File: src/rtl/rvfi_order_seq_pkg.sv
`default_nettype none
// ============================================================================
// Module  : rvfi_order_seq_pkg
// Brief   : Shared types and order classification for the RVFI order sequencer.
// Revision: 1.0 - initial release
// ============================================================================
package rvfi_order_seq_pkg;

    localparam int RVFI_XLEN   = 32;
    localparam int DEPTH_DEF   = 8;
    localparam int IDX_W       = $clog2(DEPTH_DEF);

    typedef struct packed {
        logic [31:0]          insn;
        logic                 trap;
        logic [RVFI_XLEN-1:0] pc_rdata;
        logic [RVFI_XLEN-1:0] pc_wdata;
        logic [63:0]          order;
    } rvfi_seq_entry_t;

    typedef enum logic [1:0] {
        ORD_ACCEPT   = 2'd0,
        ORD_STALE    = 2'd1,
        ORD_OVERFLOW = 2'd2
    } ord_class_e;

    // Modular distance from head: the top half of the 64-bit space is "behind".
    function automatic ord_class_e order_diff(
        input logic [63:0] i_order,
        input logic [63:0] i_head,
        input logic [63:0] i_depth
    );
        logic [63:0] w_diff;
        w_diff = i_order - i_head;
        if (w_diff[63])
            return ORD_STALE;
        else if (w_diff < i_depth)
            return ORD_ACCEPT;
        else
            return ORD_OVERFLOW;
    endfunction

endpackage
`default_nettype wire

File: src/rtl/rvfi_order_seq_if.sv
`default_nettype none
// ============================================================================
// Module  : rvfi_order_seq_if
// Brief   : RVFI retire inputs and ordered output stream of the sequencer.
// Revision: 1.0 - initial release
// ============================================================================
interface rvfi_order_seq_if #(
    parameter int NRET = 1,
    parameter int XLEN = 32
);
    logic [NRET-1:0]      rvfi_valid;
    logic [64*NRET-1:0]   rvfi_order;
    logic [32*NRET-1:0]   rvfi_insn;
    logic [NRET-1:0]      rvfi_trap;
    logic [XLEN*NRET-1:0] rvfi_pc_rdata;
    logic [XLEN*NRET-1:0] rvfi_pc_wdata;

    logic                 out_valid;
    logic                 out_ready;
    logic [63:0]          out_order;
    logic [31:0]          out_insn;
    logic                 out_trap;
    logic [XLEN-1:0]      out_pc_rdata;
    logic [XLEN-1:0]      out_pc_wdata;

    modport master (
        output rvfi_valid, rvfi_order, rvfi_insn, rvfi_trap, rvfi_pc_rdata, rvfi_pc_wdata,
        output out_ready,
        input  out_valid, out_order, out_insn, out_trap, out_pc_rdata, out_pc_wdata
    );

    modport slave (
        input  rvfi_valid, rvfi_order, rvfi_insn, rvfi_trap, rvfi_pc_rdata, rvfi_pc_wdata,
        input  out_ready,
        output out_valid, out_order, out_insn, out_trap, out_pc_rdata, out_pc_wdata
    );
endinterface
`default_nettype wire

File: src/rtl/rvfi_order_seq_mem.sv
`default_nettype none
// ============================================================================
// Module  : rvfi_order_seq_mem
// Brief   : Slot store with valid bits, priority-resolved write ports, one read
//           port and one clear port.
// Revision: 1.0 - initial release
// ============================================================================
module rvfi_order_seq_mem
    import rvfi_order_seq_pkg::*;
#(
    parameter int DEPTH  = 8,
    parameter int NRET   = 1,
    parameter int SLOT_W = $clog2(DEPTH)
) (
    input  logic                        clock,
    input  logic                        reset,
    input  logic [NRET-1:0]             i_wr_en,
    input  logic [NRET*SLOT_W-1:0]      i_wr_idx,
    input  rvfi_seq_entry_t [NRET-1:0]  i_wr_data,
    output logic [NRET-1:0]             o_wr_accept,
    input  logic [SLOT_W-1:0]           i_rd_idx,
    output logic                        o_rd_valid,
    output rvfi_seq_entry_t             o_rd_data,
    input  logic                        i_clr_en,
    input  logic [SLOT_W-1:0]           i_clr_idx
);
    logic [DEPTH-1:0] r_valid;
    rvfi_seq_entry_t  r_data [DEPTH];
    logic [NRET-1:0]  w_accept;

    // A lower channel aiming at the same slot wins, whether or not it was accepted.
    always_comb begin
        w_accept = '0;
        for (int j = 0; j < NRET; j++) begin
            w_accept[j] = i_wr_en[j] && !r_valid[i_wr_idx[SLOT_W*j +: SLOT_W]];
            for (int k = 0; k < j; k++) begin
                if (i_wr_en[k] && (i_wr_idx[SLOT_W*k +: SLOT_W] == i_wr_idx[SLOT_W*j +: SLOT_W]))
                    w_accept[j] = 1'b0;
            end
        end
    end

    always_ff @(posedge clock or posedge reset) begin
        if (reset) begin
            r_valid <= '0;
        end else begin
            if (i_clr_en)
                r_valid[i_clr_idx] <= 1'b0;
            for (int j = 0; j < NRET; j++) begin
                if (w_accept[j])
                    r_valid[i_wr_idx[SLOT_W*j +: SLOT_W]] <= 1'b1;
            end
        end
    end

    always_ff @(posedge clock) begin
        for (int j = 0; j < NRET; j++) begin
            if (w_accept[j])
                r_data[i_wr_idx[SLOT_W*j +: SLOT_W]] <= i_wr_data[j];
        end
    end

    assign o_wr_accept = w_accept;
    assign o_rd_valid  = r_valid[i_rd_idx];
    assign o_rd_data   = r_data[i_rd_idx];

endmodule
`default_nettype wire

File: src/rtl/rvfi_order_seq.sv
`default_nettype none
// ============================================================================
// Module  : rvfi_order_seq
// Brief   : Reorders RVFI retirements from NRET channels into a strict
//           rvfi_order stream. Optional PC continuity check via
//           RVFI_ORDER_SEQ_PCCHK_EN (adds err_pc).
// Revision: 1.0 - initial release
// ============================================================================
module rvfi_order_seq
    import rvfi_order_seq_pkg::*;
#(
    parameter int NRET  = 1,
    parameter int XLEN  = RVFI_XLEN,
    parameter int DEPTH = 8
) (
    input  logic                    clock,
    input  logic                    reset,
    rvfi_order_seq_if.slave         bus,
    output logic [$clog2(DEPTH):0]  out_count,
    output logic                    err_dup,
    output logic                    err_overflow
`ifdef RVFI_ORDER_SEQ_PCCHK_EN
    ,
    output logic                    err_pc
`endif
);
    localparam int SLOT_W = $clog2(DEPTH);
    localparam int CNT_W  = SLOT_W + 1;

    logic [63:0]                r_head;
    logic [CNT_W-1:0]           r_count;
    logic                       r_err_dup;
    logic                       r_err_ovf;

    logic [NRET-1:0]            w_wr_en;
    logic [NRET-1:0]            w_accept;
    logic [NRET-1:0]            w_stale;
    logic [NRET-1:0]            w_ovf;
    logic [NRET*SLOT_W-1:0]     w_wr_idx;
    rvfi_seq_entry_t [NRET-1:0] w_wr_data;
    rvfi_seq_entry_t            w_rd;
    logic                       w_rd_valid;
    logic                       w_pop;
    logic [CNT_W-1:0]           w_nacc;

    // Every channel is classified against the head as it stood before this cycle's pop.
    always_comb begin
        w_wr_en   = '0;
        w_stale   = '0;
        w_ovf     = '0;
        w_wr_idx  = '0;
        w_wr_data = '0;
        for (int j = 0; j < NRET; j++) begin
            w_wr_data[j].order    = bus.rvfi_order[64*j +: 64];
            w_wr_data[j].insn     = bus.rvfi_insn[32*j +: 32];
            w_wr_data[j].trap     = bus.rvfi_trap[j];
            w_wr_data[j].pc_rdata = bus.rvfi_pc_rdata[XLEN*j +: XLEN];
            w_wr_data[j].pc_wdata = bus.rvfi_pc_wdata[XLEN*j +: XLEN];
            w_wr_idx[SLOT_W*j +: SLOT_W] = bus.rvfi_order[64*j +: SLOT_W];
            case (order_diff(bus.rvfi_order[64*j +: 64], r_head, 64'(DEPTH)))
                ORD_ACCEPT: w_wr_en[j] = bus.rvfi_valid[j];
                ORD_STALE:  w_stale[j] = bus.rvfi_valid[j];
                default:    w_ovf[j]   = bus.rvfi_valid[j];
            endcase
        end
    end

    rvfi_order_seq_mem #(
        .DEPTH  (DEPTH),
        .NRET   (NRET),
        .SLOT_W (SLOT_W)
    ) u_mem (
        .clock       (clock),
        .reset       (reset),
        .i_wr_en     (w_wr_en),
        .i_wr_idx    (w_wr_idx),
        .i_wr_data   (w_wr_data),
        .o_wr_accept (w_accept),
        .i_rd_idx    (r_head[SLOT_W-1:0]),
        .o_rd_valid  (w_rd_valid),
        .o_rd_data   (w_rd),
        .i_clr_en    (w_pop),
        .i_clr_idx   (r_head[SLOT_W-1:0])
    );

    assign w_pop = w_rd_valid && bus.out_ready;

    always_comb begin
        w_nacc = '0;
        for (int j = 0; j < NRET; j++)
            w_nacc = w_nacc + CNT_W'(w_accept[j]);
    end

    always_ff @(posedge clock or posedge reset) begin
        if (reset) begin
            r_head    <= '0;
            r_count   <= '0;
            r_err_dup <= 1'b0;
            r_err_ovf <= 1'b0;
        end else begin
            if (w_pop)
                r_head <= r_head + 64'd1;
            r_count <= r_count + w_nacc - CNT_W'(w_pop);
            if ((|w_stale) || (|(w_wr_en & ~w_accept)))
                r_err_dup <= 1'b1;
            if (|w_ovf)
                r_err_ovf <= 1'b1;
        end
    end

    assign bus.out_valid    = w_rd_valid;
    assign bus.out_order    = w_rd_valid ? w_rd.order    : '0;
    assign bus.out_insn     = w_rd_valid ? w_rd.insn     : '0;
    assign bus.out_trap     = w_rd_valid ? w_rd.trap     : 1'b0;
    assign bus.out_pc_rdata = w_rd_valid ? w_rd.pc_rdata : '0;
    assign bus.out_pc_wdata = w_rd_valid ? w_rd.pc_wdata : '0;
    assign out_count        = r_count;
    assign err_dup          = r_err_dup;
    assign err_overflow     = r_err_ovf;

`ifdef RVFI_ORDER_SEQ_PCCHK_EN
    logic            r_have_prev;
    logic [XLEN-1:0] r_prev_wdata;
    logic            r_err_pc;

    always_ff @(posedge clock or posedge reset) begin
        if (reset) begin
            r_have_prev  <= 1'b0;
            r_prev_wdata <= '0;
            r_err_pc     <= 1'b0;
        end else if (w_pop) begin
            r_have_prev  <= 1'b1;
            r_prev_wdata <= w_rd.pc_wdata;
            if (r_have_prev && (w_rd.pc_rdata != r_prev_wdata))
                r_err_pc <= 1'b1;
        end
    end

    assign err_pc = r_err_pc;

`ifdef RISCV_FORMAL
    always_comb assert (!r_err_pc);
`endif
`endif

endmodule
`default_nettype wire
File: src/flat_wrapper.sv
// flat-port wrapper written by rule: the top's interface ports become plain ports
module rvfi_order_seq_flat import rvfi_order_seq_pkg::*;
#(
    parameter int NRET  = 1,
    parameter int XLEN  = RVFI_XLEN,
    parameter int DEPTH = 8
)
  (clock, reset, out_count, err_dup, err_overflow, bus_rvfi_valid, bus_rvfi_order, bus_rvfi_insn, bus_rvfi_trap, bus_rvfi_pc_rdata, bus_rvfi_pc_wdata, bus_out_ready, bus_out_valid, bus_out_order, bus_out_insn, bus_out_trap, bus_out_pc_rdata, bus_out_pc_wdata);
  rvfi_order_seq_if #(.NRET(NRET), .XLEN(XLEN)) bus_i ();
  input  logic clock;
  input  logic reset;
  output logic [$clog2(DEPTH):0] out_count;
  output logic err_dup;
  output logic err_overflow;
  input wire logic [$bits(bus_i.rvfi_valid)-1:0] bus_rvfi_valid;
  input wire logic [$bits(bus_i.rvfi_order)-1:0] bus_rvfi_order;
  input wire logic [$bits(bus_i.rvfi_insn)-1:0] bus_rvfi_insn;
  input wire logic [$bits(bus_i.rvfi_trap)-1:0] bus_rvfi_trap;
  input wire logic [$bits(bus_i.rvfi_pc_rdata)-1:0] bus_rvfi_pc_rdata;
  input wire logic [$bits(bus_i.rvfi_pc_wdata)-1:0] bus_rvfi_pc_wdata;
  input wire logic [$bits(bus_i.out_ready)-1:0] bus_out_ready;
  output wire logic [$bits(bus_i.out_valid)-1:0] bus_out_valid;
  output wire logic [$bits(bus_i.out_order)-1:0] bus_out_order;
  output wire logic [$bits(bus_i.out_insn)-1:0] bus_out_insn;
  output wire logic [$bits(bus_i.out_trap)-1:0] bus_out_trap;
  output wire logic [$bits(bus_i.out_pc_rdata)-1:0] bus_out_pc_rdata;
  output wire logic [$bits(bus_i.out_pc_wdata)-1:0] bus_out_pc_wdata;
  assign bus_i.rvfi_valid = bus_rvfi_valid;
  assign bus_i.rvfi_order = bus_rvfi_order;
  assign bus_i.rvfi_insn = bus_rvfi_insn;
  assign bus_i.rvfi_trap = bus_rvfi_trap;
  assign bus_i.rvfi_pc_rdata = bus_rvfi_pc_rdata;
  assign bus_i.rvfi_pc_wdata = bus_rvfi_pc_wdata;
  assign bus_i.out_ready = bus_out_ready;
  assign bus_out_valid = bus_i.out_valid;
  assign bus_out_order = bus_i.out_order;
  assign bus_out_insn = bus_i.out_insn;
  assign bus_out_trap = bus_i.out_trap;
  assign bus_out_pc_rdata = bus_i.out_pc_rdata;
  assign bus_out_pc_wdata = bus_i.out_pc_wdata;
  rvfi_order_seq #(.NRET(NRET), .XLEN(XLEN), .DEPTH(DEPTH)) u_core (.clock(clock), .reset(reset), .bus(bus_i), .out_count(out_count), .err_dup(err_dup), .err_overflow(err_overflow));
endmodule
File: config.mk
export PLATFORM = asap7
export DESIGN_NAME = rvfi_order_seq_flat
export DESIGN_NICKNAME = d
export VERILOG_FILES = /design/src/rtl/rvfi_order_seq_pkg.sv /design/src/rtl/rvfi_order_seq_if.sv /design/src/rtl/rvfi_order_seq_mem.sv /design/src/rtl/rvfi_order_seq.sv /design/src/flat_wrapper.sv
export SDC_FILE = /design/constraint.sdc
export NUM_CORES = 2
export LEC_CHECK = 0
export ABC_AREA = 1
export BUFFER_PORTS_ARGS = -buffer_cell BUFx2_ASAP7_75t_R
export CAP_MARGIN = 20
export CORE_ASPECT_RATIO = 1.5
export CORE_MARGIN = 1.5
export CORE_UTILIZATION = 55
export CORNER = TC
export CTS_CLUSTER_DIAMETER = 40
export CTS_CLUSTER_SIZE = 10
export DETAILED_ROUTE_END_ITERATION = 8
export HOLD_SLACK_MARGIN = 2.0
export MAX_ROUTING_LAYER = M5
export PLACE_DENSITY = 0.74
export SYNTH_ARGS = -nofsm -noshare
export SYNTH_HDL_FRONTEND = slang
export SYNTH_SLANG_ARGS = --single-unit
File: constraint.sdc
# times in ps, capacitances in fF
create_clock -name clock -period 1515 [get_ports clock]
set_input_delay 378.75 -clock clock [delete_from_list [all_inputs] [get_ports clock]]
set_output_delay 378.75 -clock clock [all_outputs]
set_load 2 [all_outputs]
Word-level counts from Yosys, hierarchy flattened. Memories as Yosys holds them, arrays and structs flattened. Cells that the tools add are included. Widths: inputs -> output; s select.

Word-level logic and storage cells: 51. Memories: 1. Output and inout port bits: 168. RAM bits: 1288. Input port bits: 165. Register bits after elaboration: 78.

Eq/ne operators: 1. Add/subtract/negate cells: 4. Mux-type cells: 22. Order comparisons: 5. Reductions and logical operators: 8. Bitwise logic cells: 5.

Memories: u_core.u_mem.r_data (depth 8, bits a word 161, rd ports 1, clocked after memory_dff 0, write ports 1, RTL line rvfi_order_seq_mem.sv:28) `rvfi_seq_entry_t r_data [DEPTH];`.

Operators by type and width (number): $mux 32 (3); $add 64x1->64 const B (1); $lt 64x4->1 const B (1); $mux 64 (1); $sub 64x64->64 (1); $mux 8 (2); $mux 1 (10); $and 8x8->8 (1); $lt 3x4->1 const B (2); $not 8->8 (1); $or 8x8->8 (1); $bmux 1 s3 (2); $demux 1 s3 (2); $ge 3x1->1 const B (2); $add 4x1->4 (1); $logic_and 1x1->1 (4); $mux 2 (2); $sub 4x1->4 (1); $eq 2x1->1 const B (1); $logic_not 2->1 (1); $reduce_or 2->1 (1); $and 1x1->1 (1); $logic_not 1->1 (1); $logic_or 1x1->1 (1); $not 1->1 (1).

Depth between registers and ports, before layout.
Depth after elaboration: 10. Mapped depth: 25. Mapped depth without buffers: 21.

Modules after synthesis. From an unflattened synthesis, not the netlist that was laid out.

Cells, all modules: 11117. Area total of the unflattened synthesis: 1356.304 um2.

Modules (own cells, without submodules): rvfi_order_seq_mem (cells an instance 9289, times used 1, area each 1151.747 um2); rvfi_order_seq (cells an instance 1828, times used 1, area each 204.557 um2).

Worst setup path after synthesis. OpenSTA, ideal clock, no wires.

Kind: input to register. From: input bus_rvfi_order[55]. To: memory u_core.u_mem.r_data[0][151] in the netlist's numbering. Required time: 1494.4 ps. Path buffers: 5. Cell stages on the path: 22. Arrival time: 843.3 ps. Setup slack: 651.1 ps. Path through: BUFx3 -> XNOR2x1 -> NOR2x1 -> NAND2x1 -> INVx1 -> NAND2x1 -> NOR2x1 -> AND2x2 -> NAND2x1 -> NAND2x1 -> XOR2x2 -> INVx1 -> OR4x1 -> NOR2x1 -> NAND2x1 -> NOR3x1 -> BUFx6f -> BUFx6f -> BUFx6f -> BUFx3 -> NAND3x1 -> NAND2x1.

Longest elaborated chain between the ends: 9.

RTL lines: start: declaration (RTL line flat_wrapper.sv:16) `input wire logic [$bits(bus_i.rvfi_order)-1:0] bus_rvfi_order;`; $sub 64x64->64 * (RTL line rvfi_order_seq_pkg.sv:34) `w_diff = i_order - i_head;`; $lt 64x4->1 (RTL line rvfi_order_seq_pkg.sv:37) `else if (w_diff < i_depth)`; $mux 2 (RTL line rvfi_order_seq_pkg.sv:37); $mux 2 * (RTL line rvfi_order_seq_pkg.sv:35) `if (w_diff[63])`; $logic_not 2->1 * (RTL line rvfi_order_seq.sv:60) `case (order_diff(bus.rvfi_order[64*j +: 64], r_head, 64'(DEPTH)))`; $mux 1 * (RTL line rvfi_order_seq.sv:60); $logic_and 1x1->1 * (RTL line rvfi_order_seq_mem.sv:35) `w_accept[j] = i_wr_en[j] && !r_valid[i_wr_idx[SLOT_W*j +: SLOT_W]];`; $mux 1 * (RTL line rvfi_order_seq_mem.sv:58) `if (w_accept[j])`; $mux 1 (not written as such) * (RTL line rvfi_order_seq_mem.sv:59) `r_data[i_wr_idx[SLOT_W*j +: SLOT_W]] <= i_wr_data[j];`; end: declaration (RTL line rvfi_order_seq_mem.sv:28).

Mark *: on every way between the ends. The rest lies on a longest branch, timed or not.

Worst setup path after layout.
From: register u_core.r_head[1]. To: output bus_out_pc_wdata[4].

Longest elaborated chain between the ends: 3.

RTL lines: start: declaration (RTL line rvfi_order_seq.sv:30) `logic [63:0] r_head;`; start signal: assignment (RTL line rvfi_order_seq.sv:102) `r_head <= r_head + 64'd1;`; $bmux 1 s3 (RTL line rvfi_order_seq_mem.sv:64) `assign o_rd_valid = r_valid[i_rd_idx];`; $mux 1 (not written as such) (RTL line rvfi_order_seq_mem.sv:64); $mux 32 * (RTL line rvfi_order_seq.sv:116) `assign bus.out_pc_wdata = w_rd_valid ? w_rd.pc_wdata : '0;`; end: declaration (RTL line flat_wrapper.sv:27) `output wire logic [$bits(bus_i.out_pc_wdata)-1:0] bus_out_pc_wdata;`.

Mark *: on every way between the ends. The rest lies on a longest branch, timed or not. The select of a mux whose other input is x is not followed.

==> impl_metrics.json <==
{
  "status": "complete, but fails checks",
  "violations": "slew limit",
  "routed_wl_um": 33800,
  "hp-start": "u_core.u_mem.r_data[6][0]$_DFFE_PP_",
  "via_count": 91000,
  "yosys_register_bits": 1366,
  "rows": 221,
  "synth-seq-area-share": 0.308,
  "setup_tns_ps": 0,
  "ctsHoldBuffers": 0,
  "first_pass_iters": 7,
  "setup_viol": 0,
  "regToRegStartpoint": "u_core.r_head[1]$_DFFE_PP0P_",
  "die_w_um": 42.9,
  "area_growth_pct": 3.61,
  "crit_fanout": 54,
  "synthFlopType": "DFFHQNx1",
  "final_area_um2": 1360,
  "pin_count": 333,
  "start_util": 0.553,
  "path_class": "reg -> out",
  "coreArea_um2": 2380,
  "fin_nets": 10300,
  "cts_resized": 0,
  "synthCells": 10400,
  "slew_violations": 151,
  "cts_tree": "built",
  "cts.sinks": 1366,
  "clockBufferDepth": 4,
  "fin_util": 0.573,
  "yosys_warnings": 1,
  "grt_pass1_wl_um": 49600,
  "regArea_um2": 405,
  "max_freq_ghz": 0.826,
  "finalCritPeriodShare": 0.799,
  "crit_path_start": "u_core.r_head[1]$_DFFE_PP0P_",
  "die_y_um": 62.9,
  "synth_cell_types": 46,
  "antennaDiodeCount": 0,
  "max_cap_violations": 0,
  "ys_async_sr_fraction": 0.0571,
  "postCtsSetupBuffers": 0,
  "grt_max_degree": 122,
  "crit_arrival_ps": 831,
  "track_usage": 0.190,
  "worstSetupStartpointType": "register",
  "overflow": 0,
  "hpwl_um": 20600,
  "grt_pass1_vias": 83900,
  "vdd_drop_max_v": 0.00177,
  "wl_per_cell_um": 3.15,
  "powerDensity_nw_per_um2": 2880,
  "worstMarginPinSlew_ps": 347,
  "dp_slack_ps": 404,
  "path_clk_slew_ps": 13,
  "syn_avg_cell_area_um2": 0.126,
  "drive_gt1_frac": 0.114,
  "drc": 0,
  "p_leak_nw": 1140,
  "syn_area_um2": 1310,
  "numPortBuffers": 332,
  "cts_root_buffer": "BUFx16f",
  "required_ps": 1136,
  "viasPerCell": 8.47,
  "finClkSkew_ps": 12.9,
  "postLayoutSetupSlackWorst_ps": 305,
  "drtIter0Drc": 1563,
  "multi_input_area_um2": 754,
  "hold_violations": 0,
  "place_area_um2": 1290,
  "drtAntennaViolNets": 0,
  "power_mw": 3.92,
  "dieArea_um2": 2700,
  "finalCriticalPeriod_ps": 1210,
  "fillers": 12000,
  "htree_levels": 4,
  "slew_headroom": -0.0834,
  "cp-end-kind": "output pin",
  "finalWeightedCongestion": 0.693,
  "cts_made_buffers": 162,
  "hold_class": "reg -> reg",
  "rsz0062_at_grt": "no",
  "clock_latency_ps": 123
}
-- final timing paths --
check / depth (start not counted) / end / slack, ps
setup / recovery: 10 / bus_out_pc_wdata[4] / 305
hold / removal: 1 / u_core.u_mem.r_data[6][0]$_DFFE_PP_ / 51
setup reg to reg: 20 / u_core.u_mem.r_data[0][133]$_DFFE_PP_ / 582
hold reg to reg: 1 / u_core.u_mem.r_data[6][0]$_DFFE_PP_ / 51
max in group asynchronous: 3 / u_core.r_head[4]$_DFFE_PP0P_ / 1064
min in group asynchronous: 2 / u_core.r_head[50]$_DFFE_PP0P_ / 297
-- registers in the layout, indices dropped and copies added (netlist names) --
| signal | cells |
|---|---|
| u_core.r_head | 64 |
| u_core.err_dup | 1 |
| u_core.u_mem.r_valid | 8 |
| u_core.u_mem.r_data | 1288 |
| u_core.out_count | 4 |
| u_core.err_overflow | 1 |
-- report_power, final --
part	internal [mW]	switching, mW
Combinational	0.464	0.849
Sequential	1.08	0.0142
Clock	1.05	0.463
-- cells in the mapped netlist, types with 25 or more instances --
master | number | area [µm²]
NAND2x1 | 1686 | 147
INVx1 | 1526 | 66.7
OAI21x1 | 1391 | 162
DFFHQNx1 | 1288 | 376
NAND3x1 | 1288 | 207
AO21x1 | 691 | 60.4
BUFx2 | 688 | 50.2
NOR2x1 | 380 | 33.2
BUFx3 | 197 | 17.2
OA21x2 | 175 | 17.9
AO32x1 | 161 | 18.8
AOI221x1 | 159 | 32.5
AOI21x1 | 148 | 17.3
XOR2x2 | 125 | 20.0
DFFASRHQNx1 | 78 | 29.6
AND2x2 | 69 | 6.04
AND3x1 | 59 | 5.16
BUFx12f | 56 | 14.7
XNOR2x2 | 45 | 7.22
OR3x1 | 25 | 2.19
-- cell type report --
cell class	instances	share of cell area
Timing Repair Buffer	485	0.0318
Inverter	1532	0.0497
Multi-Input combinational cell	6530	0.554
Clock buffer	181	0.0516
Sequential cell	1366	0.298
Tap cell	553	0.0118
Clock inverter	8	0.000974
Tie cell	78	0.00251
-- layer usage --
metal / part of all wire / wire length [µm] / global-route usage
M4: 0.11 / 3600 / 0.0316
M5: 0.034 / 1160 / 0.0326
M7: 0 / 0 / -
M6: 0 / 0 / -
M3: 0.53 / 17800 / 0.322
M2: 0.33 / 11300 / 0.317
-- critical path: stages (launching register included) --
cell	delay [ps]
DFFASRHQNx1	121
INVx4	96
AO21x1	37
AOI21x1	10
AO221x1	33
AND2x2	20
AO21x1	55
INVx4	71
BUFx6f	45
NOR2x1	52
BUFx2	38
-- cell families after synthesis --
group / after synthesis / share of synthesized area
AND/OR/NAND/NOR: 3604 / 0.314
AO/OA/AOI/OAI: 2737 / 0.236
buffers and inverters: 2519 / 0.118
flip-flops: 1366 / 0.308
XOR/XNOR: 183 / 0.0225
adder cells (fa/ha/maj): 6 / 0.000655
other: 1 / 0.0000333
-- per-stage QoR --
stage / hold WS, ps / std cells
after floorplan: 48.2 / 10500
after global placement: 49.4 / 10500
after detailed placement: 49.9 / 10500
after CTS: 50.4 / 10700
after global routing: 51.1 / 10700
final: 50.9 / 10700
-- cell usage in the layout, fill, tap and decap left out, drive strengths merged, types with 18 or more instances in the layout --
master	n
OR3	25
AND2	72
AO21	692
NAND2	1699
OA21	175
NAND3	1288
XNOR2	55
AO32	161
XOR2	128
DFFASRHQN	78
NOR2	395
OAI21	1391
AOI21	148
TIEHI	78
INV	1539
BUF	666
AND3	59
AOI221	159
NOR3	18
DFFHQN	1288
Note: power is estimated with default switching activity, not from simulation.
